<file path="src/rtl/mc_req_queue_if.sv">
// Request/retire bus of the memory-controller request queue.
// Valid/ready: a transfer happens on a rising edge where valid and ready are both high;
// the source holds valid and payload stable until that edge, ready may change freely.
interface mc_req_queue_if #(
  parameter int DEPTH  = 16,
  parameter int ADDR_W = 33,
  parameter int OP_W   = 2
);
  localparam int CNT_W = $clog2(DEPTH + 1);

  logic              in_valid;
  logic [OP_W-1:0]   in_op;
  logic [ADDR_W-1:0] in_addr;
  logic              in_ready;
  logic              out_valid;
  logic [OP_W-1:0]   out_op;
  logic [ADDR_W-1:0] out_addr;
  logic              out_ready;
  logic              drain;
  logic [CNT_W-1:0]  count;
  logic [CNT_W-1:0]  max_count;
  logic              full;
  logic              empty;

  modport master (
    output in_valid, in_op, in_addr, out_ready, drain,
    input  in_ready, out_valid, out_op, out_addr, count, max_count, full, empty
  );

  modport slave (
    input  in_valid, in_op, in_addr, out_ready, drain,
    output in_ready, out_valid, out_op, out_addr, count, max_count, full, empty
  );
endinterface

</file>
<file path="src/rtl/mc_req_queue.sv">
// In-order request queue: each entry ages for SERVICE_LAT cycles before it may retire;
// drain makes the head eligible immediately. Tracks occupancy and its high-water mark.
module mc_req_queue #(
  parameter int DEPTH       = 16,
  parameter int ADDR_W      = 33,
  parameter int OP_W        = 2,
  parameter int SERVICE_LAT = 100
) (
  input logic            clk,
  input logic            rst_n,
  mc_req_queue_if.slave  q
);
  localparam int AGE_W = $clog2(SERVICE_LAT + 1);
  localparam int CNT_W = $clog2(DEPTH + 1);
  localparam int PTR_W = $clog2(DEPTH);
  localparam logic [AGE_W-1:0] AGE_MAX  = AGE_W'(SERVICE_LAT);
  localparam logic [PTR_W-1:0] PTR_LAST = PTR_W'(DEPTH - 1);
  localparam logic [CNT_W-1:0] CNT_FULL = CNT_W'(DEPTH);

  logic [OP_W-1:0]   op_q   [DEPTH];
  logic [OP_W-1:0]   op_d   [DEPTH];
  logic [ADDR_W-1:0] addr_q [DEPTH];
  logic [ADDR_W-1:0] addr_d [DEPTH];
  logic [AGE_W-1:0]  age_q  [DEPTH];
  logic [AGE_W-1:0]  age_d  [DEPTH];
  logic [PTR_W-1:0]  wr_ptr_q, wr_ptr_d;
  logic [PTR_W-1:0]  rd_ptr_q, rd_ptr_d;
  logic [CNT_W-1:0]  count_q, count_d;
  logic [CNT_W-1:0]  max_count_q, max_count_d;
  logic [DEPTH-1:0]  occ;
  logic              full_w, empty_w, out_valid_w;
  logic              enq_fire, deq_fire;

  // in_ready depends only on registered occupancy, never on out_ready.
  assign full_w      = (count_q == CNT_FULL);
  assign empty_w     = (count_q == '0);
  assign out_valid_w = !empty_w && (q.drain || (age_q[rd_ptr_q] == AGE_MAX));
  assign enq_fire    = q.in_valid && !full_w;
  assign deq_fire    = out_valid_w && q.out_ready;

  assign q.in_ready  = !full_w;
  assign q.out_valid = out_valid_w;
  assign q.out_op    = op_q[rd_ptr_q];
  assign q.out_addr  = addr_q[rd_ptr_q];
  assign q.count     = count_q;
  assign q.max_count = max_count_q;
  assign q.full      = full_w;
  assign q.empty     = empty_w;

  // Slot i is occupied when its distance from the head is below the occupancy.
  always_comb begin
    occ = '0;
    for (int i = 0; i < DEPTH; i++) begin
      if (i >= int'(rd_ptr_q)) occ[i] = (i - int'(rd_ptr_q)) < int'(count_q);
      else                     occ[i] = (i + DEPTH - int'(rd_ptr_q)) < int'(count_q);
    end
  end

  always_comb begin
    op_d   = op_q;
    addr_d = addr_q;
    age_d  = age_q;
    for (int i = 0; i < DEPTH; i++) begin
      if (enq_fire && (wr_ptr_q == PTR_W'(i))) begin
        op_d[i]   = q.in_op;
        addr_d[i] = q.in_addr;
        age_d[i]  = '0;
      end else if (occ[i] && (age_q[i] != AGE_MAX)) begin
        age_d[i] = age_q[i] + AGE_W'(1);
      end
    end
  end

  always_comb begin
    wr_ptr_d = wr_ptr_q;
    rd_ptr_d = rd_ptr_q;
    count_d  = count_q;
    if (enq_fire) wr_ptr_d = (wr_ptr_q == PTR_LAST) ? '0 : wr_ptr_q + PTR_W'(1);
    if (deq_fire) rd_ptr_d = (rd_ptr_q == PTR_LAST) ? '0 : rd_ptr_q + PTR_W'(1);
    case ({enq_fire, deq_fire})
      2'b10:   count_d = count_q + CNT_W'(1);
      2'b01:   count_d = count_q - CNT_W'(1);
      default: count_d = count_q;
    endcase
    max_count_d = (count_d > max_count_q) ? count_d : max_count_q;
  end

  always_ff @(posedge clk or negedge rst_n) begin
    if (!rst_n) begin
      wr_ptr_q    <= '0;
      rd_ptr_q    <= '0;
      count_q     <= '0;
      max_count_q <= '0;
      for (int i = 0; i < DEPTH; i++) begin
        op_q[i]   <= '0;
        addr_q[i] <= '0;
        age_q[i]  <= '0;
      end
    end else begin
      wr_ptr_q    <= wr_ptr_d;
      rd_ptr_q    <= rd_ptr_d;
      count_q     <= count_d;
      max_count_q <= max_count_d;
      op_q        <= op_d;
      addr_q      <= addr_d;
      age_q       <= age_d;
    end
  end

  a_no_enq_full:  assert property (@(posedge clk) disable iff (!rst_n) !(enq_fire && full_w));
  a_no_deq_empty: assert property (@(posedge clk) disable iff (!rst_n) !(deq_fire && empty_w));
  a_count_range:  assert property (@(posedge clk) disable iff (!rst_n) count_q <= CNT_FULL);
  a_lat_min:      assert property (@(posedge clk) SERVICE_LAT >= 1);
endmodule

</file>
<file path="src/flat_wrapper.sv">
// flat-port wrapper written by rule: the top's interface ports become plain ports
module mc_req_queue_flat 
#(
  parameter int DEPTH       = 16,
  parameter int ADDR_W      = 33,
  parameter int OP_W        = 2,
  parameter int SERVICE_LAT = 100
)
  (clk, rst_n, q_in_valid, q_in_op, q_in_addr, q_out_ready, q_drain, q_in_ready, q_out_valid, q_out_op, q_out_addr, q_count, q_max_count, q_full, q_empty);
  mc_req_queue_if #(.DEPTH(DEPTH), .ADDR_W(ADDR_W), .OP_W(OP_W)) q_i ();
  input logic clk;
  input logic rst_n;
  input wire logic [$bits(q_i.in_valid)-1:0] q_in_valid;
  input wire logic [$bits(q_i.in_op)-1:0] q_in_op;
  input wire logic [$bits(q_i.in_addr)-1:0] q_in_addr;
  input wire logic [$bits(q_i.out_ready)-1:0] q_out_ready;
  input wire logic [$bits(q_i.drain)-1:0] q_drain;
  output wire logic [$bits(q_i.in_ready)-1:0] q_in_ready;
  output wire logic [$bits(q_i.out_valid)-1:0] q_out_valid;
  output wire logic [$bits(q_i.out_op)-1:0] q_out_op;
  output wire logic [$bits(q_i.out_addr)-1:0] q_out_addr;
  output wire logic [$bits(q_i.count)-1:0] q_count;
  output wire logic [$bits(q_i.max_count)-1:0] q_max_count;
  output wire logic [$bits(q_i.full)-1:0] q_full;
  output wire logic [$bits(q_i.empty)-1:0] q_empty;
  assign q_i.in_valid = q_in_valid;
  assign q_i.in_op = q_in_op;
  assign q_i.in_addr = q_in_addr;
  assign q_i.out_ready = q_out_ready;
  assign q_i.drain = q_drain;
  assign q_in_ready = q_i.in_ready;
  assign q_out_valid = q_i.out_valid;
  assign q_out_op = q_i.out_op;
  assign q_out_addr = q_i.out_addr;
  assign q_count = q_i.count;
  assign q_max_count = q_i.max_count;
  assign q_full = q_i.full;
  assign q_empty = q_i.empty;
  mc_req_queue #(.DEPTH(DEPTH), .ADDR_W(ADDR_W), .OP_W(OP_W), .SERVICE_LAT(SERVICE_LAT)) u_core (.clk(clk), .rst_n(rst_n), .q(q_i));
endmodule
</file>
<file path="config.mk">
export PLATFORM = asap7
export DESIGN_NAME = mc_req_queue_flat
export DESIGN_NICKNAME = d
export VERILOG_FILES = /design/src/rtl/mc_req_queue_if.sv /design/src/rtl/mc_req_queue.sv /design/src/flat_wrapper.sv
export SDC_FILE = /design/constraint.sdc
export NUM_CORES = 1
export LEC_CHECK = 0
export ABC_AREA = 1
export BUFFER_PORTS_ARGS = -buffer_cell BUFx2_ASAP7_75t_R
export CAP_MARGIN = 0
export CORE_MARGIN = 1.5
export CORE_UTILIZATION = 50
export CORNER = TC
export CTS_CLUSTER_DIAMETER = 15
export DETAILED_ROUTE_END_ITERATION = 16
export GPL_TIMING_DRIVEN = 1
export PLACE_DENSITY = 0.69
export SLEW_MARGIN = 5
export SYNTH_ARGS = -nofsm -noshare
export SYNTH_HDL_FRONTEND = slang
export SYNTH_SLANG_ARGS = --single-unit
</file>
<file path="constraint.sdc">
# times in ps, capacitances in fF
create_clock -name clk -period 550 [get_ports clk]
set_input_delay 110 -clock clk [delete_from_list [all_inputs] [get_ports clk]]
set_output_delay 110 -clock clk [all_outputs]
set_load 10 [all_outputs]
</file>
Yosys cells after proc, flatten, opt, wreduce, memory -nomap -nowiden
Index checks and enable logic that the tools add are counted.
Widths: inputs -> output; s select.
{"block": "op_classes", "add_sub_neg": 51, "magnitude_cmp": 48, "eq_ne": 36, "muxes": 59, "bitwise": 1, "n_reduce_logical": 56}
{"cell": "$lt 32x6->1", "count": 31}
{"cell": "$mux 7", "count": 34}
{"cell": "$bmux 33 s4", "count": 1}
{"cell": "$add 7x1->7 const B", "count": 16}
{"cell": "$ne 7x7->1 const B", "count": 16}
{"cell": "$sub 5x4->6 const A", "count": 15}
{"cell": "$mux 33", "count": 2}
{"cell": "$sub 4x4->5 const A", "count": 8}
{"cell": "$eq 4x4->1 const B", "count": 9}
{"cell": "$logic_and 1x1->1", "count": 35}
{"cell": "$reduce_bool 2->1", "count": 16}
{"cell": "$bmux 7 s4", "count": 1}
{"cell": "$ge 4x4->1 const A", "count": 7}
{"cell": "$sub 3x4->5 const A", "count": 4}
{"cell": "$eq 4x3->1 const B", "count": 4}
{"cell": "$ge 3x4->1 const A", "count": 4}
{"cell": "$mux 1", "count": 15}
{"cell": "$pmux 5 s2", "count": 1}
{"cell": "$sub 1x4->5 const A", "count": 2}
{"cell": "$sub 2x4->5 const A", "count": 2}
{"cell": "$add 4x1->4 const B", "count": 2}
{"cell": "$bmux 2 s4", "count": 1}
{"cell": "$eq 4x2->1 const B", "count": 2}
{"cell": "$ge 1x4->1 const A", "count": 2}
{"cell": "other kinds (17)", "count": 21}
{"block": "word_totals", "ff_bits": 690, "inputBits": 40, "output_inout_bits": 49, "word_cells": 303}

Depth between registers and ports, before layout
{"block": "logic_depth", "word_depth": 11, "mapped_depth": 23, "mapped_depth_nobuf": 23}

Least setup slack after synthesis
OpenSTA, ideal clock, no wires.
{"block": "synth_timing", "path_kind": "reg-to-reg", "start": "register u_core.rd_ptr_q[0]", "end": "register u_core.max_count_q[2], in the netlist u_core.q.max_count[2]", "setup_ps": 24.5, "t_arrival_ps": 574.3, "t_required_ps": 525.5, "path_slack_ps": -48.8, "stages_incl_launch_ff": 21, "path_buffers": 2, "period_less_slack_ps": 598.8, "cell_sequence": "DFFASRHQNx1 BUFx12f NAND2x2 BUFx6f OAI22x1 NAND2x1 OAI21x1 NOR2x2 NOR3x1 OAI21x1 NOR3x1 FAx1 AND3x1 INVx1 NOR2x2 NOR3x2 OAI21x1 NAND2x1 OAI21x1 NOR3x1 NOR2x2"}
{"block": "synth_between", "elab_chain_len": 11, "elab_cells_between_ends": 12, "cone_classes": "order compare (1); eq/ne (3); mux (4); bitwise (1); reduce/logical (3)"}
{"element": "from (decl)", "line": "mc_req_queue.sv:27", "text": "logic [PTR_W-1:0] rd_ptr_q, rd_ptr_d;"}
{"element": "from (signal assigned)", "line": "mc_req_queue.sv:101", "text": "rd_ptr_q <= rd_ptr_d;"}
{"element": "$not 4->5 (implied by the code) *", "line": "mc_req_queue.sv:37", "text": "assign out_valid_w = !empty_w && (q.drain || (age_q[rd_ptr_q] == AGE_MAX));"}
{"element": "$bmux 7 s4 *", "line": "mc_req_queue.sv:37"}
{"element": "$mux 7 (implied by the code) * (2 in series)", "line": "mc_req_queue.sv:37"}
{"element": "$eq 7x7->1 *", "line": "mc_req_queue.sv:37"}
{"element": "$logic_or 1x1->1 *", "line": "mc_req_queue.sv:37"}
{"element": "$logic_and 1x1->1 *", "line": "mc_req_queue.sv:37"}
{"element": "$logic_and 1x1->1 *", "line": "mc_req_queue.sv:39", "text": "assign deq_fire = out_valid_w && q.out_ready;"}
{"element": "$eq 2x1->1 or $eq 2x2->1 (tied branches)", "line": "mc_req_queue.sv:80", "text": "case ({enq_fire, deq_fire})"}
{"element": "$pmux 5 s2 *", "line": "mc_req_queue.sv:80"}
{"element": "$gt 5x5->1", "line": "mc_req_queue.sv:85", "text": "max_count_d = (count_d > max_count_q) ? count_d : max_count_q;"}
{"element": "to (signal assigned)", "line": "mc_req_queue.sv:103", "text": "max_count_q <= max_count_d;"}
{"element": "to (decl)", "line": "mc_req_queue.sv:29", "text": "logic [CNT_W-1:0] max_count_q, max_count_d;"}
Every way passes the cells marked *; elsewhere a longest branch is shown, timed or not. The select of a mux whose other input is x is not followed.
A chain may end at the register's enable or synchronous reset.

Worst setup path after layout
{"block": "layout_timing", "start": "register u_core.rd_ptr_q[0]", "end": "output q_out_addr[15]"}
{"block": "layout_between", "elab_chain_len": 4}
{"element": "$not 4->5 (implied by the code)", "line": "mc_req_queue.sv:44", "text": "assign q.out_addr = addr_q[rd_ptr_q];"}
{"element": "$bmux 33 s4", "line": "mc_req_queue.sv:44"}
{"element": "$mux 33 (implied by the code) (2 in series)", "line": "mc_req_queue.sv:44"}
{"element": "to (decl)", "line": "flat_wrapper.sv:21", "text": "output wire logic [$bits(q_i.out_addr)-1:0] q_out_addr;"}
No other way between the ends. The select of a mux whose other input is x is not followed.

==> reports/results.txt <==
routability cong. - 0.566
Max Freq - 1.78 GHz
grt total ovfl - 0
outcome - finished with violations
full die area - 1250 um2
Clk Latency, worst-skew pair - 103 ps
Setup CP Type - reg2out
# placed instances - 4,508
All-Layer GR Usage - 11.1%
antenna diode count - 0
Residual DRC - 0
CP Capture Type - primary output
Avg Cell Area, Syn - 0.146 um2
Final HPWL DP - 7280 um
Post-Syn Area - 525 um2
first-pass GRT wire length - 18,100 um
Core Area - 1040 um2
Synth Flop Type - DFFASRHQNx1
clock-pin transition on the worst setup and hold timing paths - 17 ps
CP startpoint kind - flip-flop
sequential share of the synthesized area - 49.8%
failing checks - setup timing
CP Data Required Time - 440 ps
MaxCap Viol Count - 0
final setup fails - 18
# clock sinks - 690
count of pins over their slew limit - 0
PwrDens - 15,700 nW/um2
die height - 35.4 um
ANT nets after route - 0
via-per-instance ratio - 7.87
Leak - 377 nW
CTS Hold Bufs - 0
synth top area cells - DFFASRHQNx1 (50%), AO21x1 (15%), NOR2x1 (10%)
drt total wl - 12,200 um
Async S/R FF share, synth - 100%
Worst Tran Pin Value - 314 ps
Syn Inst Count - 3,588
crit-path max FO - 62
Initial Util - 50.5%
Post-synth top cells - AO21x1 (898), DFFASRHQNx1 (690), NOR2x1 (617)
Design Area, Final - 588 um2
fin worst setup slack - -12.4 ps
vias in the first global route - 31,400
FILL cells - 5,348
PortBufs - 88
Peak VDD IR - 7.74 mV
most common cell in the netlist - AO21x1
final hold violations - 0
DRT Pass-1 Iters - 4
share of cells above drive strength 1 - 15.6%
H-tree Lvls - 2
flops & latches, synth - 690
Die Wd - 35.4 um
Synth cell types - 42
Yosys warning count - 1
post-layout util - 56.5%
placed inst area - 562 um2
final non-filler cell total - 4,613
TritonCTS clock tree - done
CTS buffer count - 40
Slew HR - 2.02%
Root Driver - BUFx8
Yosys top cell area share - 49.8%
DR vias - 36,300
I/O pin count - 89
Longest Clk Path Bufs - 3
area leader, netlist - DFFASRHQNx1
Hold Crit Class - in2async
Synth-to-Final Area Change - 11.9%
fin crit share - 102%
unrepaired setup endpoints after global routing - true
WHS - 19.6 ps
min cycle time layout - 562 ps
DR WL/cell - 2.65 um
Arrival @ worst endpoint - 452 ps
# rows - 119
initial drt markers - 977
clk_skew - 11.5 ps
nets@finish - 4,329
largest net degree at the start of global routing - 115
pre-CTS setup slack - -12.8 ps
metrics by stage:
step                total power, mW  setup TNS (ps)
global route                   9.50            -484
detailed placement             7.79           -46.9
floorplan                      7.12            -130
CTS                            9.06            -155
global placement               7.76           -31.2
finish                         9.21           -70.5
cells by family after synthesis:
logic type | Yosys count | synth area share, %
buffers and inverters | 464 | 5.72
flip-flops | 690 | 49.8
other | 1 | 0.00833
AO/OA/AOI/OAI | 1285 | 24.3
XOR/XNOR | 12 | 0.367
AND/OR/NAND/NOR | 1123 | 19.5
adder cells (fa/ha/maj) | 13 | 0.339
cell type report:
type	instances	area, um2	area share, %
inverter	188	8.66	1.47
clock buffer	56	14.7	2.51
multi-input combinational	2433	234	39.8
timing repair buffer	243	28.5	4.85
clock inverter	13	1.20	0.203
timing repair inverter	2	0.175	0.0298
sequential	690	262	44.5
tap	298	8.69	1.48
tie	690	30.2	5.14
path summary, 6_finish.rpt:
check / from / endpoint / slack (ps) / depth (start not counted)
max: u_core.rd_ptr_q[0] / q_out_addr[15] / -12 / 8
min: rst_n / u_core.age_q[45] / 20 / 1
max reg2reg: u_core.rd_ptr_q[0] / u_core.q.max_count[0] / -4 / 26
min reg2reg: u_core.age_q[1] / u_core.age_q[1] / 61 / 1
max in group asynchronous: rst_n / u_core.addr_q[137] / 339 / 2
min in group clk: q_in_addr[9] / u_core.addr_q[471] / 51 / 2
state kept, by name, summed over array words and instances (netlist names):
register,flops
u_core.addr_q,528
u_core.age_q,112
u_core.op_q,32
u_core.q.count,5
u_core.q.max_count,5
u_core.rd_ptr_q,4
u_core.wr_ptr_q,4
power by group:
group	internal, mW	switching, mW	leakage, nW
clock	0.570	0.534	24.1
combinational	2.32	2.52	230
sequential	2.64	0.616	123
total	5.54	3.67	377
placed cells by master, fill, tap and decap left out, types with 11 or more instances in the layout:
cell and instances:
BUFx12f 11, NOR2x2 11, AOI21x1 58, BUFx2 55, BUFx8 17, BUFx6f 74, OA22x2 140, AOI22x1 26
OAI21x1 41, OA211x2 15, NAND3x1 14, DFFASRHQNx1 690, NOR2x1 616, NAND2x1 189, AO21x1 898, AND2x2 37
INVx1 172, AND3x1 186, MAJx2 12, BUFx16f 40, OA21x2 95, BUFx3 92, TIEHIx1 690, NAND2x2 13
OR3x1 18
critical path, cell delays in order (launching register included):
cell	delay, ps
DFFASRHQNx1	66
BUFx6f	33
BUFx12f	24
BUFx16f	23
OA211x2	63
NOR2x1	15
AND3x1	33
AOI21x1	14
BUFx6f	33
layer usage:
metal	global-route usage, %	vias up	wire length (um)
M6	0	0	0
M3	22.8	2522	6050
M4	1.93	165	1440
M7	0	-	0
M1	-	12800	-
M5	1.72	2	244
M2	28.1	20800	4480
timing repair:
item	4_1_cts	5_1_grt
endpoints found under the setup margin	41	41
gates cloned	1	8
resized for setup	158	59
setup buffers	7	20
pin swaps	24	60
No activity file was read; power rests on OpenSTA's default activity.
